==> config.mk <==
export PLATFORM = ihp-sg13g2
export DESIGN_NAME = band_relay_writer
export DESIGN_NICKNAME = d
export VERILOG_FILES = /design/src/rtl/band_relay_writer.sv
export SDC_FILE = /design/constraint.sdc
export NUM_CORES = 1
export LEC_CHECK = 0
export ABC_AREA = 0
export BUFFER_PORTS_ARGS = -buffer_cell sg13g2_buf_4
export CAP_MARGIN = 0
export CORE_MARGIN = 20
export CORE_UTILIZATION = 50
export CTS_BUF_LIST = sg13g2_buf_8
export CTS_CLUSTER_SIZE = 7
export DETAILED_ROUTE_END_ITERATION = 8
export HOLD_SLACK_MARGIN = 0.03
export PLACE_DENSITY = 0.75
export SLEW_MARGIN = 20
export SYNTH_ARGS = -nofsm -noshare
export SYNTH_HDL_FRONTEND = slang
export SYNTH_SLANG_ARGS = --single-unit
==> constraint.sdc <==
create_clock -name clock -period 1.5 [get_ports clock]
set_clock_uncertainty 0.2 [all_clocks]
set_input_delay 0.15 -clock clock [delete_from_list [all_inputs] [get_ports clock]]
set_output_delay 0.15 -clock clock [all_outputs]
set_load 0.01 [all_outputs]
==> src/rtl/band_relay_writer.sv <==
`default_nettype none
// ============================================================================
// Module      : band_relay_writer
// Description : Serialises the requested band/PTT relay word into an external
//               74HC595 chain (sclk/sdo/load). The chain is rewritten only
//               when the request differs from the last settled word. Each
//               write is followed by a relay settle wait. tx_enable is raised
//               only once the settled word has the T/R relay in TX position,
//               and it is dropped immediately when PTT or run goes away.
// Ports       :
//   clock       in   system clock, single domain
//   reset       in   synchronous active-high reset
//   run         in   0 forces the request to band 0 with PTT off
//   band[2:0]   in   band code 0..7
//   ptt         in   push-to-talk request
//   relay_sclk  out  shift clock to the relay chain
//   relay_sdo   out  serial data, MSB first, changes while sclk is low
//   relay_load  out  storage-register latch strobe, active high
//   busy        out  high whenever a write or settle is in progress
//   tx_enable   out  high when the relays are confirmed in TX position
// Revision    : 1.0 - initial release
// ============================================================================
module band_relay_writer #(
  parameter int CLK_DIV       = 8,
  parameter int SETTLE_CYCLES = 122880
) (
  input  logic       clock,
  input  logic       reset,
  input  logic       run,
  input  logic [2:0] band,
  input  logic       ptt,
  output logic       relay_sclk,
  output logic       relay_sdo,
  output logic       relay_load,
  output logic       busy,
  output logic       tx_enable
);

  localparam int DIV_W    = (CLK_DIV > 1) ? $clog2(CLK_DIV) : 1;
  localparam int SETTLE_W = (SETTLE_CYCLES > 1) ? $clog2(SETTLE_CYCLES) : 1;

  localparam logic [DIV_W-1:0]    DIV_LAST    = DIV_W'(CLK_DIV - 1);
  localparam logic [DIV_W-1:0]    DIV_ONE     = DIV_W'(1);
  localparam logic [SETTLE_W-1:0] SETTLE_LAST = SETTLE_W'(SETTLE_CYCLES - 1);
  localparam logic [SETTLE_W-1:0] SETTLE_ONE  = SETTLE_W'(1);
  localparam logic [3:0]          BIT_LAST    = 4'd15;
  // Not a word any request can produce, so the first request after reset
  // always differs and forces a write.
  localparam logic [15:0]         SENT_RESET  = 16'hFFFF;

  typedef enum logic [1:0] {
    IDLE   = 2'd0,
    SHIFT  = 2'd1,
    LOAD   = 2'd2,
    SETTLE = 2'd3
  } state_t;

  // --------------------------------------------------------------------------
  // Input capture. run is folded in here so the request is already forced to
  // band 0 / PTT off when the link is not running.
  // --------------------------------------------------------------------------
  logic [2:0] band_q;
  logic       ptt_q;
  logic       req_valid;

  always_ff @(posedge clock) begin
    if (reset) begin
      band_q    <= 3'd0;
      ptt_q     <= 1'b0;
      req_valid <= 1'b0;
    end else begin
      band_q    <= run ? band : 3'd0;
      ptt_q     <= run & ptt;
      // The captured inputs are only meaningful from the cycle after reset
      // is released; before that band_q/ptt_q hold reset values.
      req_valid <= 1'b1;
    end
  end

  logic [7:0] band_onehot;

  for (genvar i = 0; i < 8; i++) begin : g_onehot
    assign band_onehot[i] = (band_q == 3'(i));
  end

  logic [15:0] request;
  assign request = {7'b0, ptt_q, band_onehot};

  // --------------------------------------------------------------------------
  // FSM and datapath registers
  // --------------------------------------------------------------------------
  state_t              state,        state_next;
  logic [15:0]         shift_reg,    shift_next;
  logic [15:0]         word_latched, word_next;
  logic [15:0]         sent_word,    sent_next;
  logic [DIV_W-1:0]    div_cnt,      div_next;
  logic [3:0]          bit_cnt,      bit_next;
  logic [SETTLE_W-1:0] settle_cnt,   settle_next;
  logic                sclk_q,       sclk_next;
  logic                load_q,       load_next;
  logic                tx_q,         tx_next;

  always_ff @(posedge clock) begin
    if (reset) begin
      state        <= IDLE;
      shift_reg    <= 16'd0;
      word_latched <= 16'd0;
      sent_word    <= SENT_RESET;
      div_cnt      <= '0;
      bit_cnt      <= 4'd0;
      settle_cnt   <= '0;
      sclk_q       <= 1'b0;
      load_q       <= 1'b0;
      tx_q         <= 1'b0;
    end else begin
      state        <= state_next;
      shift_reg    <= shift_next;
      word_latched <= word_next;
      sent_word    <= sent_next;
      div_cnt      <= div_next;
      bit_cnt      <= bit_next;
      settle_cnt   <= settle_next;
      sclk_q       <= sclk_next;
      load_q       <= load_next;
      tx_q         <= tx_next;
    end
  end

  always_comb begin
    state_next  = state;
    shift_next  = shift_reg;
    word_next   = word_latched;
    sent_next   = sent_word;
    div_next    = div_cnt;
    bit_next    = bit_cnt;
    settle_next = settle_cnt;
    sclk_next   = sclk_q;
    load_next   = load_q;
    tx_next     = tx_q;

    case (state)
      IDLE: begin
        if (req_valid && (request != sent_word)) begin
          shift_next = request;
          word_next  = request;
          div_next   = '0;
          bit_next   = 4'd0;
          sclk_next  = 1'b0;
          state_next = SHIFT;
        end
      end

      SHIFT: begin
        // Each half-period lasts CLK_DIV cycles. The register shifts on the
        // falling transition, so sdo moves only while sclk is low.
        if (div_cnt == DIV_LAST) begin
          div_next  = '0;
          sclk_next = ~sclk_q;
          if (sclk_q) begin
            shift_next = {shift_reg[14:0], 1'b0};
            if (bit_cnt == BIT_LAST) begin
              bit_next   = 4'd0;
              load_next  = 1'b1;
              state_next = LOAD;
            end else begin
              bit_next = bit_cnt + 4'd1;
            end
          end
        end else begin
          div_next = div_cnt + DIV_ONE;
        end
      end

      LOAD: begin
        if (div_cnt == DIV_LAST) begin
          div_next    = '0;
          load_next   = 1'b0;
          settle_next = '0;
          state_next  = SETTLE;
        end else begin
          div_next = div_cnt + DIV_ONE;
        end
      end

      SETTLE: begin
        if (settle_cnt == SETTLE_LAST) begin
          settle_next = '0;
          sent_next   = word_latched;
          state_next  = IDLE;
        end else begin
          settle_next = settle_cnt + SETTLE_ONE;
        end
      end

      default: begin
        state_next = IDLE;
      end
    endcase

    // Dropping keying never waits for the relays; raising it requires the
    // settled word to match the live request with the T/R bit set.
    if (!ptt_q || !run) begin
      tx_next = 1'b0;
    end else if ((state == IDLE) && sent_word[8] && (request == sent_word)) begin
      tx_next = 1'b1;
    end
  end

  // --------------------------------------------------------------------------
  // Outputs. shift_reg is fully shifted out (all zero) by the end of SHIFT and
  // is cleared by reset, so its MSB is already zero outside SHIFT.
  // --------------------------------------------------------------------------
  assign relay_sclk = sclk_q;
  assign relay_sdo  = shift_reg[15];
  assign relay_load = load_q;
  assign busy       = (state != IDLE);
  assign tx_enable  = tx_q;

endmodule
`default_nettype wire

Word-level counts from Yosys, hierarchy flattened
Index checks and enable logic that the tools add are counted.
{"block": "op_classes", "n_div": 0, "n_eq_ne": 21, "mux": 31, "n_shift": 0, "multipliers": 0, "add_sub_neg": 3, "reduce_logical": 24, "bitwise": 3, "order_cmp": 0}
{"cell": "$mux 16", "count": 3}
{"cell": "$mux 17", "count": 2}
{"cell": "$pmux 17 s2", "count": 1}
{"cell": "$pmux 16 s2", "count": 1}
{"cell": "$add 17x1->17 const B", "count": 1}
{"cell": "$eq 17x17->1 const B", "count": 1}
{"cell": "$eq 9x16->1", "count": 1}
{"cell": "$mux 4", "count": 4}
{"cell": "$ne 9x16->1", "count": 1}
{"cell": "$eq 3x3->1 const B", "count": 5}
{"cell": "$mux 2", "count": 6}
{"cell": "$ne 2x2->1 const B", "count": 6}
{"cell": "$reduce_bool 2->1", "count": 5}
{"cell": "$pmux 2 s4", "count": 1}
{"cell": "$pmux 4 s2", "count": 1}
{"cell": "$reduce_and 2->1", "count": 4}
{"cell": "$mux 1", "count": 7}
{"cell": "$eq 3x2->1 const B", "count": 2}
{"cell": "$mux 3", "count": 2}
{"cell": "$pmux 3 s2", "count": 1}
{"cell": "$reduce_and 6->1", "count": 1}
{"cell": "$reduce_or 2->1", "count": 3}
{"cell": "$reduce_and 5->1", "count": 1}
{"cell": "$add 4x1->4 const B", "count": 1}
{"cell": "15 further kinds", "count": 21}
{"block": "totals", "reg_bits": 75, "latch_bits": 0, "input_bits": 7, "n_memories": 0, "word_cells": 95, "ramBits": 0, "mem_bits_ro": 0, "out_inout_bits": 5}

Depth between registers and ports, before layout
Gate-level depths: netlist of run 1.
{"block": "logic_depth", "ltp_word": 5, "ltp_mapped": 10, "depth_no_buf": 6}

Worst setup path before layout of run 1
No wires, ideal clock.
{"block": "synth_path", "path_type": "flip-flop to flip-flop", "from": "reg band_q[0]", "to": "reg shift_reg[14]", "period_less_slack_ns": 1.656, "path_buffers": 3, "required_time_ns": 1.178, "t_arrival_ns": 1.334, "setup_time_ns": 0.122, "setup_slack_ns": -0.156, "stages_incl_launch_ff": 10, "cell_sequence": "dfrbpq_1 and2_1 a221oi_1 or4_1 or4_1 buf_4 a22oi_1 buf_8 buf_16 mux2_1"}
{"block": "synth_between", "elab_chain_cells": 5, "elab_cells_between_ends": 12, "cone_classes": "eq/ne: 9; reduce/logical: 3"}
{"element": "from (decl)", "line": "62", "rtl": "logic [2:0] band_q;"}
{"element": "from (signal assigned)", "line": "72", "rtl": "band_q <= run ? band : 3'd0;"}
{"element": "$eq 3x1->1 (tied with other cells)", "line": "83", "rtl": "assign band_onehot[i] = (band_q == 3'(i));"}
{"element": "$ne 9x16->1 *", "line": "143", "rtl": "if (req_valid && (request != sent_word)) begin"}
{"element": "$logic_and 1x1->1 *", "line": "143"}
{"element": "$ne 2x2->1 (no source line) *"}
{"element": "$reduce_and 4->1 (no source line) *"}
{"element": "to (signal assigned)", "line": "117", "rtl": "shift_reg <= shift_next;"}
{"element": "to (decl)", "line": "93", "rtl": "logic [15:0] shift_reg, shift_next;"}
Mark *: on every way between the ends. The rest lies on a longest branch, timed or not.
A chain may end at the register's enable or synchronous reset.

Worst setup path after layout of run 1
{"block": "layout_path", "from": "reg band_q[0]", "to": "reg shift_reg[1]"}
{"block": "layout_between", "elab_chain_cells": 5, "elab_cells_between_ends": 14, "cone_classes": "eq/ne: 9; mux: 2; reduce/logical: 3"}
{"element": "$eq 3x1->1 (tied with other cells)", "line": "83"}
{"element": "$ne 9x16->1", "line": "143"}
{"element": "$logic_and 1x1->1", "line": "143"}
{"element": "$ne 2x2->1 (no source line)"}
{"element": "$reduce_and 4->1 (no source line)"}
Several ways; a longest one is shown, not always the timed one. The select of a mux whose other input is x is not followed.

==> flow_metrics.env, run 1 <==
export IMPL_grt_busiest_layer="Metal2"
export IMPL_grt_pass1_wl_um=20300
export IMPL_cp_endpoint="shift_reg[1]"
export IMPL_die_x_um=159
export IMPL_cp_max_fo=7
export IMPL_ys_warn_count=1
export IMPL_startpoint="band_q[0]"
export IMPL_drt_wirelength_per_cell_um=20.0
export IMPL_synth_top_cell_by_area="dfrbpq_1"
export IMPL_metal2_length_um=6850
export IMPL_register_area_mm2=0.00339
export IMPL_ys_flop_type="dfrbpq_1"
export IMPL_num_io_pins=12
export IMPL_worstMarginPinSlew_ns=0.345
export IMPL_synth_top_cells_by_count="69 x dfrbpq_1, 38 x nand2_1, 35 x nor2_1"
export IMPL_initial_core_util_pct=52.6
export IMPL_tapCellCount=0
export IMPL_antenna_cells=0
export IMPL_synth_area_leaders="dfrbpq_1 48%, mux2_1 4.6%, a21oi_1 4.3%"
export IMPL_yosysMostFrequentCell="dfrbpq_1"
export IMPL_end_kind="flop"
export IMPL_layout_setup_ws_ns=-0.193
export IMPL_grt_pass1_vias=3472
export IMPL_r2r_slack_ns=-0.19
export IMPL_vias_per_cell=5.71
export IMPL_synth_avg_cell_area_um2=16.0
export IMPL_min_period_ns=1.69
export IMPL_hpwlAfterDp_um=9100
export IMPL_power_density_mw_per_mm2=452
export IMPL_crit_type="reg -> reg"
export IMPL_port_buffers=11
export IMPL_setup_viol=34
export IMPL_cts_max_level=4
export IMPL_metal3_usage_pct=10.3
export IMPL_gp_congestion=0.479
export IMPL_vdd_drop_max_v=0.00724
export IMPL_num_vias=3597
export IMPL_cts_sinks=69
export IMPL_reg2reg_to="shift_reg[1]"
export IMPL_cts_buffers=17
export IMPL_wl_metal3_um=5230
export IMPL_netlist_instances=440
export IMPL_layout_drive_gt1_share_pct=12.1
export IMPL_synth_seq_cells=69
export IMPL_core_mm2=0.0134
export IMPL_synth_cell_types=33
export IMPL_grt_antenna_before_repair=0
export IMPL_drt_initial_drc_count=195
export IMPL_cp_required_ns=1.41
export IMPL_maxSlewViolCount=0
export IMPL_drc=0
export IMPL_clock_latency_ns=0.23
export IMPL_metal4_usage_pct=0
export IMPL_area_growth_synth_to_final_pct=28.0
export IMPL_start_kind="flop"
export IMPL_grt_max_degree=17
export IMPL_cts_path_max_buffers=2
export IMPL_worst_hold_path_type="reg -> reg"
export IMPL_seq_area_frac_synth_pct=48.0
export IMPL_min_delay_start="tx_enable"
export IMPL_synth_top_area_share_pct=48.0
export IMPL_finalCritPeriodShare_pct=113
export IMPL_status="finished, violations left"
export IMPL_totalWireLength_um=12600
export IMPL_p_leak_nw=327
export IMPL_fanout_violations=1
export IMPL_rows=30
export IMPL_overflow=0
export IMPL_ant_nets=0
export IMPL_grt_usage_pct=6.77
export IMPL_hold_ws_ns=0.0947
export IMPL_rsz0062_at_grt="true"
export IMPL_maxCapViolCount=0
export IMPL_dr_pass1_iters=5
export IMPL_violations="fanout limit, setup timing"
export IMPL_path_clk_slew_ns=0.03
export IMPL_fp_dieArea_mm2=0.0252
export IMPL_pre_cts_slack_ns=-0.153
export IMPL_wl_metal4_um=507
export IMPL_die_h_um=159
export IMPL_slew_headroom_pct=86.2
export IMPL_fillers=655
export IMPL_r2r_cells=9
export IMPL_multi_input_area_mm2=0.00322
export IMPL_arrival_ns=1.60
export IMPL_largest_reg_flops=17
export IMPL_syn_area_mm2=0.00704
export IMPL_reg2reg_from="band_q[0]"
export IMPL_clock_fmax_mhz=591
export IMPL_hold_viol=0
export IMPL_cts_tree="done"
export IMPL_final_nets=624
export IMPL_grtUsagemetal2_pct=17.6
export IMPL_cts_root_buf="buf_8"
==> logic make-up (layout without fill, tap and decap cells) <==
group / count (synthesis) / count (layout) / share of synthesized area (%)
multiplexers: 18 / 18 / 4.64
other: 1 / 69 / 0.103
AND/OR/NAND/NOR: 209 / 209 / 26.6
AO/OA/AOI/OAI: 83 / 83 / 11.8
flip-flops: 69 / 69 / 48.0
XOR/XNOR: 8 / 8 / 1.65
buffers and inverters: 52 / 174 / 7.19
==> power breakdown <==
part | total (mW) | switching, mW | internal (mW)
logic | 0.208 | 0.112 | 0.0957
registers | 2.49 | 0.0129 | 2.48
clock network | 1.38 | 0.526 | 0.853
==> through the flow <==
stage	cell area (um2)	utilization (%)	total power [mW]	instances	TNS, ns
floorplan	7540	-	2.64	508	-1.53
global placement	8030	60.0	2.69	567	-2.11
detailed placement	8030	60.0	2.69	567	-3.87
CTS	8770	65.5	4.10	613	-2.14
global route	9020	67.3	4.20	630	-6.35
finish	9020	67.3	4.08	630	-4.41
==> cells in the final DEF, fill, tap and decap left out, types with 3 or more instances in the layout <==
master,n
dfrbpq_1,62
tiehi,69
buf_2,12
nor3_1,14
dfrbpq_2,7
a22oi_1,5
and4_1,5
nand3_1,32
buf_1,83
nor4_1,3
a21oi_1,33
or4_1,3
nor2_2,4
nand2_1,36
dlygate4sd3_1,6
nor2b_1,28
inv_1,31
buf_8,28
nor2_1,34
a21o_1,4
a221oi_1,10
nand2b_1,4
nand4_1,12
xor2_1,6
buf_4,12
mux2_1,18
nand3b_1,3
and2_1,16
nor3_2,5
o21ai_1,31
==> how the worst min path moves through the flow <==
stage | cells past startpoint | slack (ns) | endpoint
finish | 2 | 0.09 | tx_enable
global route | 2 | 0.12 | tx_enable
CTS | 2 | 0.1 | tx_enable
detailed placement | 2 | 0.09 | tx_enable
global placement | 2 | 0.08 | tx_enable
floorplan | 1 | 0.04 | band_q[0]
==> metal layers <==
metal | up-vias | share of wire (%)
Metal5 | - | 0.11
Metal4 | 4 | 4.0
Metal3 | 122 | 41
Metal2 | 1593 | 54
Metal1 | 1878 | -
==> timing repair <==
item | 4_1_cts | 5_1_grt
endpoints found under the hold margin | 7 | 0
resized for setup | 17 | 22
setup buffers | 8 | 18
pin swaps | 16 | 22
hold buffers | 6 | 0
endpoints found under the setup margin | 38 | 53
==> critical path: stages, from the launching register on <==
cell,delay [ns]
dfrbpq_2,0.22
buf_2,0.11
nand2_1,0.07
nor2_1,0.09
a221oi_1,0.12
or4_1,0.26
a22oi_1,0.14
buf_8,0.13
buf_16,0.08
mux2_1,0.15
==> area by class of cell <==
class / instances / share of cell area, %
clock buffer: 17 / 4.45
clock inverter: 15 / 0.906
inverter: 16 / 0.966
multi-input combinational: 318 / 35.7
sequential: 69 / 37.6
tie: 69 / 5.55
timing repair buffer: 126 / 14.8
Power figures use the tool's default switching activity.
==> inputs of run 2 (changes only) <==
--- a/config.mk
+++ b/config.mk
@@ -9,12 +9,12 @@
 export BUFFER_PORTS_ARGS = -buffer_cell sg13g2_buf_4
 export CAP_MARGIN = 0
 export CORE_MARGIN = 20
-export CORE_UTILIZATION = 50
+export CORE_UTILIZATION = 30
 export CTS_BUF_LIST = sg13g2_buf_8
 export CTS_CLUSTER_SIZE = 7
 export DETAILED_ROUTE_END_ITERATION = 8
 export HOLD_SLACK_MARGIN = 0.03
-export PLACE_DENSITY = 0.75
+export PLACE_DENSITY = 0.49
 export SLEW_MARGIN = 20
 export SYNTH_ARGS = -nofsm -noshare
 export SYNTH_HDL_FRONTEND = slang
==> constraint.sdc (replaced) <==
create_clock -name clock -period 2.2 [get_ports clock]
set_clock_uncertainty 0.2 [all_clocks]
set_input_delay 0.22 -clock clock [delete_from_list [all_inputs] [get_ports clock]]
set_output_delay 0.22 -clock clock [all_outputs]
set_load 0.01 [all_outputs]
==> run 2 against run 1 <==
Against the previous run:
- the run ends with fanout limit unresolved
- core utilization down 31 points
- via count fell by 12%
- final cell count decreased by 12%
- sequential share of layout area up 4.1 points
- total power fell by 33%
- clock power fell by 32%
- critical path type unchanged
- flip-flop and latch count unchanged
- first-iteration DRC count fell by 31%
- non-clock buffer count is 73 lower
==> flow_metrics.env, run 2 (synthesis results as in run 1) <==
export IMPL_antenna_cells=0
export IMPL_dr_pass1_iters=4
export IMPL_final_nets=551
export IMPL_p_leak_nw=925
export IMPL_largest_reg_flops=17
export IMPL_vdd_drop_max_v=0.00547
export IMPL_grt_pass1_wl_um=20000
export IMPL_slew_headroom_pct=88.2
export IMPL_crit_chain="buf_1 > and2_1 > a221oi_1 > or4_1 > or4_1 > a22oi_1 > buf_1 > mux2_1"
export IMPL_drt_wirelength_per_cell_um=22.1
export IMPL_final_cells=553
export IMPL_slowest_delay_ns=0.26
export IMPL_setup_viol=0
export IMPL_gp_congestion=0.493
export IMPL_dpl_instance_area_mm2=0.00755
export IMPL_tns_ns=0
export IMPL_grt_antenna_before_repair=0
export IMPL_worst_hold_path_type="in -> reg"
export IMPL_grt_max_degree=17
export IMPL_grt_busiest_layer="Metal2"
export IMPL_cp_slowest_cell="buf_1"
export IMPL_crit_type="reg -> reg"
export IMPL_grtUsagemetal2_pct=11.5
export IMPL_status="finished, violations left"
export IMPL_grt_pass1_vias=3319
export IMPL_cts_tree="done"
export IMPL_final_util_pct=36.0
export IMPL_pre_cts_slack_ns=0.244
export IMPL_cts_sinks=69
export IMPL_final_cell_area_mm2=0.00809
export IMPL_cts_path_max_buffers=2
export IMPL_initial_core_util_pct=31.3
export IMPL_layout_setup_ws_ns=0.227
export IMPL_cts_root_buf="buf_8"
export IMPL_power_density_mw_per_mm2=340
export IMPL_violations="fanout limit"
export IMPL_hold_viol=0
export IMPL_die_x_um=193
export IMPL_area_growth_synth_to_final_pct=14.9
export IMPL_num_vias=3171
export IMPL_fanout_violations=1
export IMPL_num_io_pins=12
export IMPL_metal4_usage_pct=0.133
export IMPL_maxCapViolCount=0
export IMPL_clock_latency_ns=0.23
export IMPL_vias_per_cell=5.73
export IMPL_dp_cells=520
export IMPL_grt_usage_pct=4.73
export IMPL_start_kind="flop"
export IMPL_arrival_ns=1.88
export IMPL_rows=39
export IMPL_ant_nets=0
export IMPL_ctsResizeCount=0
export IMPL_hpwlAfterDp_um=9070
export IMPL_fp_dieArea_mm2=0.0373
export IMPL_cts_buffers=17
export IMPL_fillers=1491
export IMPL_cts_max_level=4
export IMPL_worstMarginPinSlew_ns=0.295
export IMPL_path_clk_slew_ns=0.03
export IMPL_end_kind="flop"
export IMPL_overflow=0
export IMPL_metal3_usage_pct=7.70
export IMPL_hold_ws_ns=0.0660
export IMPL_layout_common_cells="69 x dfrbpq_1, 69 x tiehi, 38 x nand2_1"
export IMPL_cp_top_family="simple AND/OR/NAND/NOR gates"
export IMPL_totalWireLength_um=12200
export IMPL_cp_max_fo=8
export IMPL_rsz0062_at_grt="false"
export IMPL_min_period_ns=1.97
export IMPL_core_mm2=0.0225
export IMPL_port_buffers=11
export IMPL_cp_required_ns=2.11
export IMPL_power_mw=2.75
export IMPL_path_buf_inv=2
export IMPL_drc=0
export IMPL_finalCritPeriodShare_pct=89.7
export IMPL_maxSlewViolCount=0
export IMPL_die_h_um=193
export IMPL_drt_initial_drc_count=135
export IMPL_layout_drive_gt1_share_pct=5.97
export IMPL_clock_fmax_mhz=507
export IMPL_tapCellCount=0
run 2: cell types whose count changed in the layout (fill, tap and decap cells not counted), moves of 4 or more:
cell      delta
dfrbpq_1     +7
nor3_1       +5
buf_8       -11
buf_1       -47
dfrbpq_2     -7
buf_2       -11
nor3_2       -5
inv_1        -4
run 2: path summary, 6_finish.rpt:
path,from,to,slack (ns),depth (start not counted)
setup / recovery,band_q[2],shift_reg[1],0.23,8
hold / removal,run,ptt_q,0.07,3
setup reg to reg,band_q[2],shift_reg[1],0.23,8
hold reg to reg,tx_enable,tx_enable,0.09,2
run 2: what timing repair did:
item,CTS,global route
hold buffers,5,0
setup buffers,0,0
hold endpoints to repair,7,0
endpoints found under the setup margin,0,0
run 2: where the power goes:
group / total [mW] / internal [mW] / switching, mW
sequential: 1.70 / 1.69 / 0.00758
clock: 0.941 / 0.576 / 0.363
combinational: 0.112 / 0.0416 / 0.0706
run 2: layer usage:
metal   share of wire, %  wire [um]
Metal5                 0          0
Metal4               2.2        269
Metal3                44       5390
Metal2                54       6550
run 2: tightest hold or removal path: cells and delay by family:
family,cells,cell delay (ns)
AND/OR/NAND/NOR,2,0.19
buffers and inverters,1,0.06
run 2: area by class of cell:
| class | instances | area, um2 | share of cell area, % |
|---|---|---|---|
| flip-flops and latches | 69 | 3380 | 41.8 |
| clock buffers | 17 | 401 | 4.96 |
| multi-input cells | 318 | 3150 | 38.9 |
| repair buffers | 53 | 512 | 6.32 |
| inverters | 16 | 87.1 | 1.08 |
| tie cells | 69 | 501 | 6.19 |
| clock inverters | 11 | 59.9 | 0.740 |
==> inputs of run 3 (changes only) <==
--- a/config.mk
+++ b/config.mk
@@ -8,13 +8,13 @@
 export ABC_AREA = 0
 export BUFFER_PORTS_ARGS = -buffer_cell sg13g2_buf_4
 export CAP_MARGIN = 0
-export CORE_MARGIN = 20
 export CORE_UTILIZATION = 30
 export CTS_BUF_LIST = sg13g2_buf_8
+export CTS_CLUSTER_DIAMETER = 80
 export CTS_CLUSTER_SIZE = 7
 export DETAILED_ROUTE_END_ITERATION = 8
 export HOLD_SLACK_MARGIN = 0.03
-export PLACE_DENSITY = 0.49
+export PLACE_DENSITY = 0.53
 export SLEW_MARGIN = 20
 export SYNTH_ARGS = -nofsm -noshare
 export SYNTH_HDL_FRONTEND = slang
==> run 3 against run 2 <==
Against the previous run:
- the run still ends with fanout limit unresolved
- die area decreased by 5.1%
- critical path depth increased by 1
- core utilization decreased by 0.84 points
- fmax increased by 0.31%
- sequential power about the same
- design area increased by 0.16%
- first-iteration DRC count decreased by 6.7%
- worst hold slack improved by 0.011 ns
- sequential share of layout area decreased by 0.065 points
- routed wire length decreased by 0.61%
- critical path type unchanged
- critical endpoint is now shift_reg[6]
- largest cell class unchanged
- largest power group unchanged
==> flow_metrics.env, run 3 (synthesis results as in run 1) <==
export IMPL_finalCritPeriodShare_pct=89.4
export IMPL_wl_metal3_um=5320
export IMPL_grt_pass1_wl_um=20100
export IMPL_p_leak_nw=960
export IMPL_status="finished, violations left"
export IMPL_port_buffers=11
export IMPL_initial_core_util_pct=30.5
export IMPL_ant_nets=0
export IMPL_drc=0
export IMPL_p_int_mw=2.31
export IMPL_postCtsSetupBuffers=0
export IMPL_tns_ns=0
export IMPL_rows=40
export IMPL_num_vias=3171
export IMPL_dr_pass1_iters=4
export IMPL_grt_max_degree=17
export IMPL_vias_per_cell=5.71
export IMPL_overflow=0
export IMPL_area_growth_synth_to_final_pct=15.0
export IMPL_rsz0062_at_grt="false"
export IMPL_final_nets=553
export IMPL_clock_latency_ns=0.23
export IMPL_wl_metal4_um=203
export IMPL_die_h_um=188
export IMPL_die_x_um=188
export IMPL_fp_dieArea_mm2=0.0354
export IMPL_worstMarginPinSlew_ns=0.312
export IMPL_crit_type="reg -> reg"
export IMPL_cp_required_ns=2.10
export IMPL_grt_antenna_before_repair=0
export IMPL_start_kind="flop"
export IMPL_p_sw_share_pct=16.3
export IMPL_cts_root_buf="buf_8"
export IMPL_core_mm2=0.0231
export IMPL_drt_initial_drc_count=126
export IMPL_vdd_drop_max_v=0.00433
export IMPL_metal2_length_um=6610
export IMPL_cp_max_fo=8
export IMPL_violations="fanout limit"
export IMPL_num_io_pins=12
export IMPL_combPwrFrac_pct=4.1
export IMPL_drt_wirelength_per_cell_um=21.9
export IMPL_gp_congestion=0.459
export IMPL_layout_drive_gt1_share_pct=5.77
export IMPL_slew_headroom_pct=87.6
export IMPL_path_clk_slew_ns=0.03
export IMPL_cts_buffers=17
export IMPL_tapCellCount=0
export IMPL_cts_sinks=69
export IMPL_grt_usage_pct=4.87
export IMPL_worst_hold_path_type="in -> reg"
export IMPL_p_clk_share_pct=34.4
export IMPL_maxSlewViolCount=0
export IMPL_fanout_violations=1
export IMPL_setup_viol=0
export IMPL_power_switching_uw=451
export IMPL_antenna_cells=0
export IMPL_power_frac_seq_pct=61.5
export IMPL_power_mw=2.76
export IMPL_grt_pass1_vias=3272
export IMPL_power_density_mw_per_mm2=340
export IMPL_hpwlAfterDp_um=9000
export IMPL_arrival_ns=1.87
export IMPL_cts_max_level=4
export IMPL_totalWireLength_um=12100
export IMPL_cts_path_max_buffers=2
export IMPL_hold_viol=0
export IMPL_clock_fmax_mhz=508
export IMPL_maxCapViolCount=0
export IMPL_end_kind="flop"
export IMPL_layout_common_cells="69 x dfrbpq_1, 69 x tiehi, 39 x buf_1"
export IMPL_largest_reg_flops=17
export IMPL_min_period_ns=1.97
export IMPL_cts_tree="done"
## run 3: cell count changes in the layout (fill, tap and decap cells not counted), sizes merged
cell,before,now
buf,65,67
## run 3: timing repair
item                                   in CTS  in global routing
resized for setup                           0                  0
endpoints found under the hold margin       5                  0
hold buffers                                5                  0
## run 3: critical path, stage by stage (launching register included)
cell	delay, ns
dfrbpq_1	0.18
buf_1	0.16
buf_1	0.14
nand3b_1	0.10
o21ai_1	0.06
a22oi_1	0.10
or4_1	0.26
a22oi_1	0.17
buf_1	0.25
mux2_1	0.21
## run 3: metal layers
metal / track usage, % / part of all wire, % / vias up
Metal5: 0 / 0 / -
Metal2: 12.1 / 54 / 1391
Metal3: 7.87 / 44 / 47
Metal1: - / - / 1733
Metal4: 0 / 1.7 / 0
## run 3: final cells by class
type                            count  area [um2]
Clock inverter                     11        59.9
Timing Repair Buffer               55         524
Multi-Input combinational cell    318        3150
Inverter                           16        87.1
Tie cell                           69         501
Fill cell                        1527       15000
Clock buffer                       17         401
Sequential cell                    69        3380
## run 3: worst paths after layout
path | end | slack (ns) | startpoint | cells after the start
max reg2reg | shift_reg[6] | 0.23 | band_q[0] | 9
max | shift_reg[6] | 0.23 | band_q[0] | 9
min | tx_enable | 0.08 | run | 4
min reg2reg | tx_enable | 0.09 | tx_enable | 2
## run 3: through the flow
stage	instances	hold WS, ns	util [%]	setup WS [ns]	instance area, um2
finish	555	0.0774	35.1	0.233	8100
global route	555	0.0759	35.1	0.0681	8100
CTS	555	0.0735	35.1	0.243	8100
detailed placement	522	0.0853	32.8	0.263	7560
global placement	522	0.0858	32.8	0.280	7560
floorplan	508	0.0763	-	0.544	7540
## run 3: power by group through the flow
stage                     combinational (mW)  clock [mW]  sequential [mW]
after floorplan                       0.0902           0             1.71
after global placement                 0.106           0             1.71
after detailed placement               0.107           0             1.71
after CTS                              0.112       0.972             1.69
after global routing                   0.128        1.02             1.69
final                                  0.113       0.950             1.70
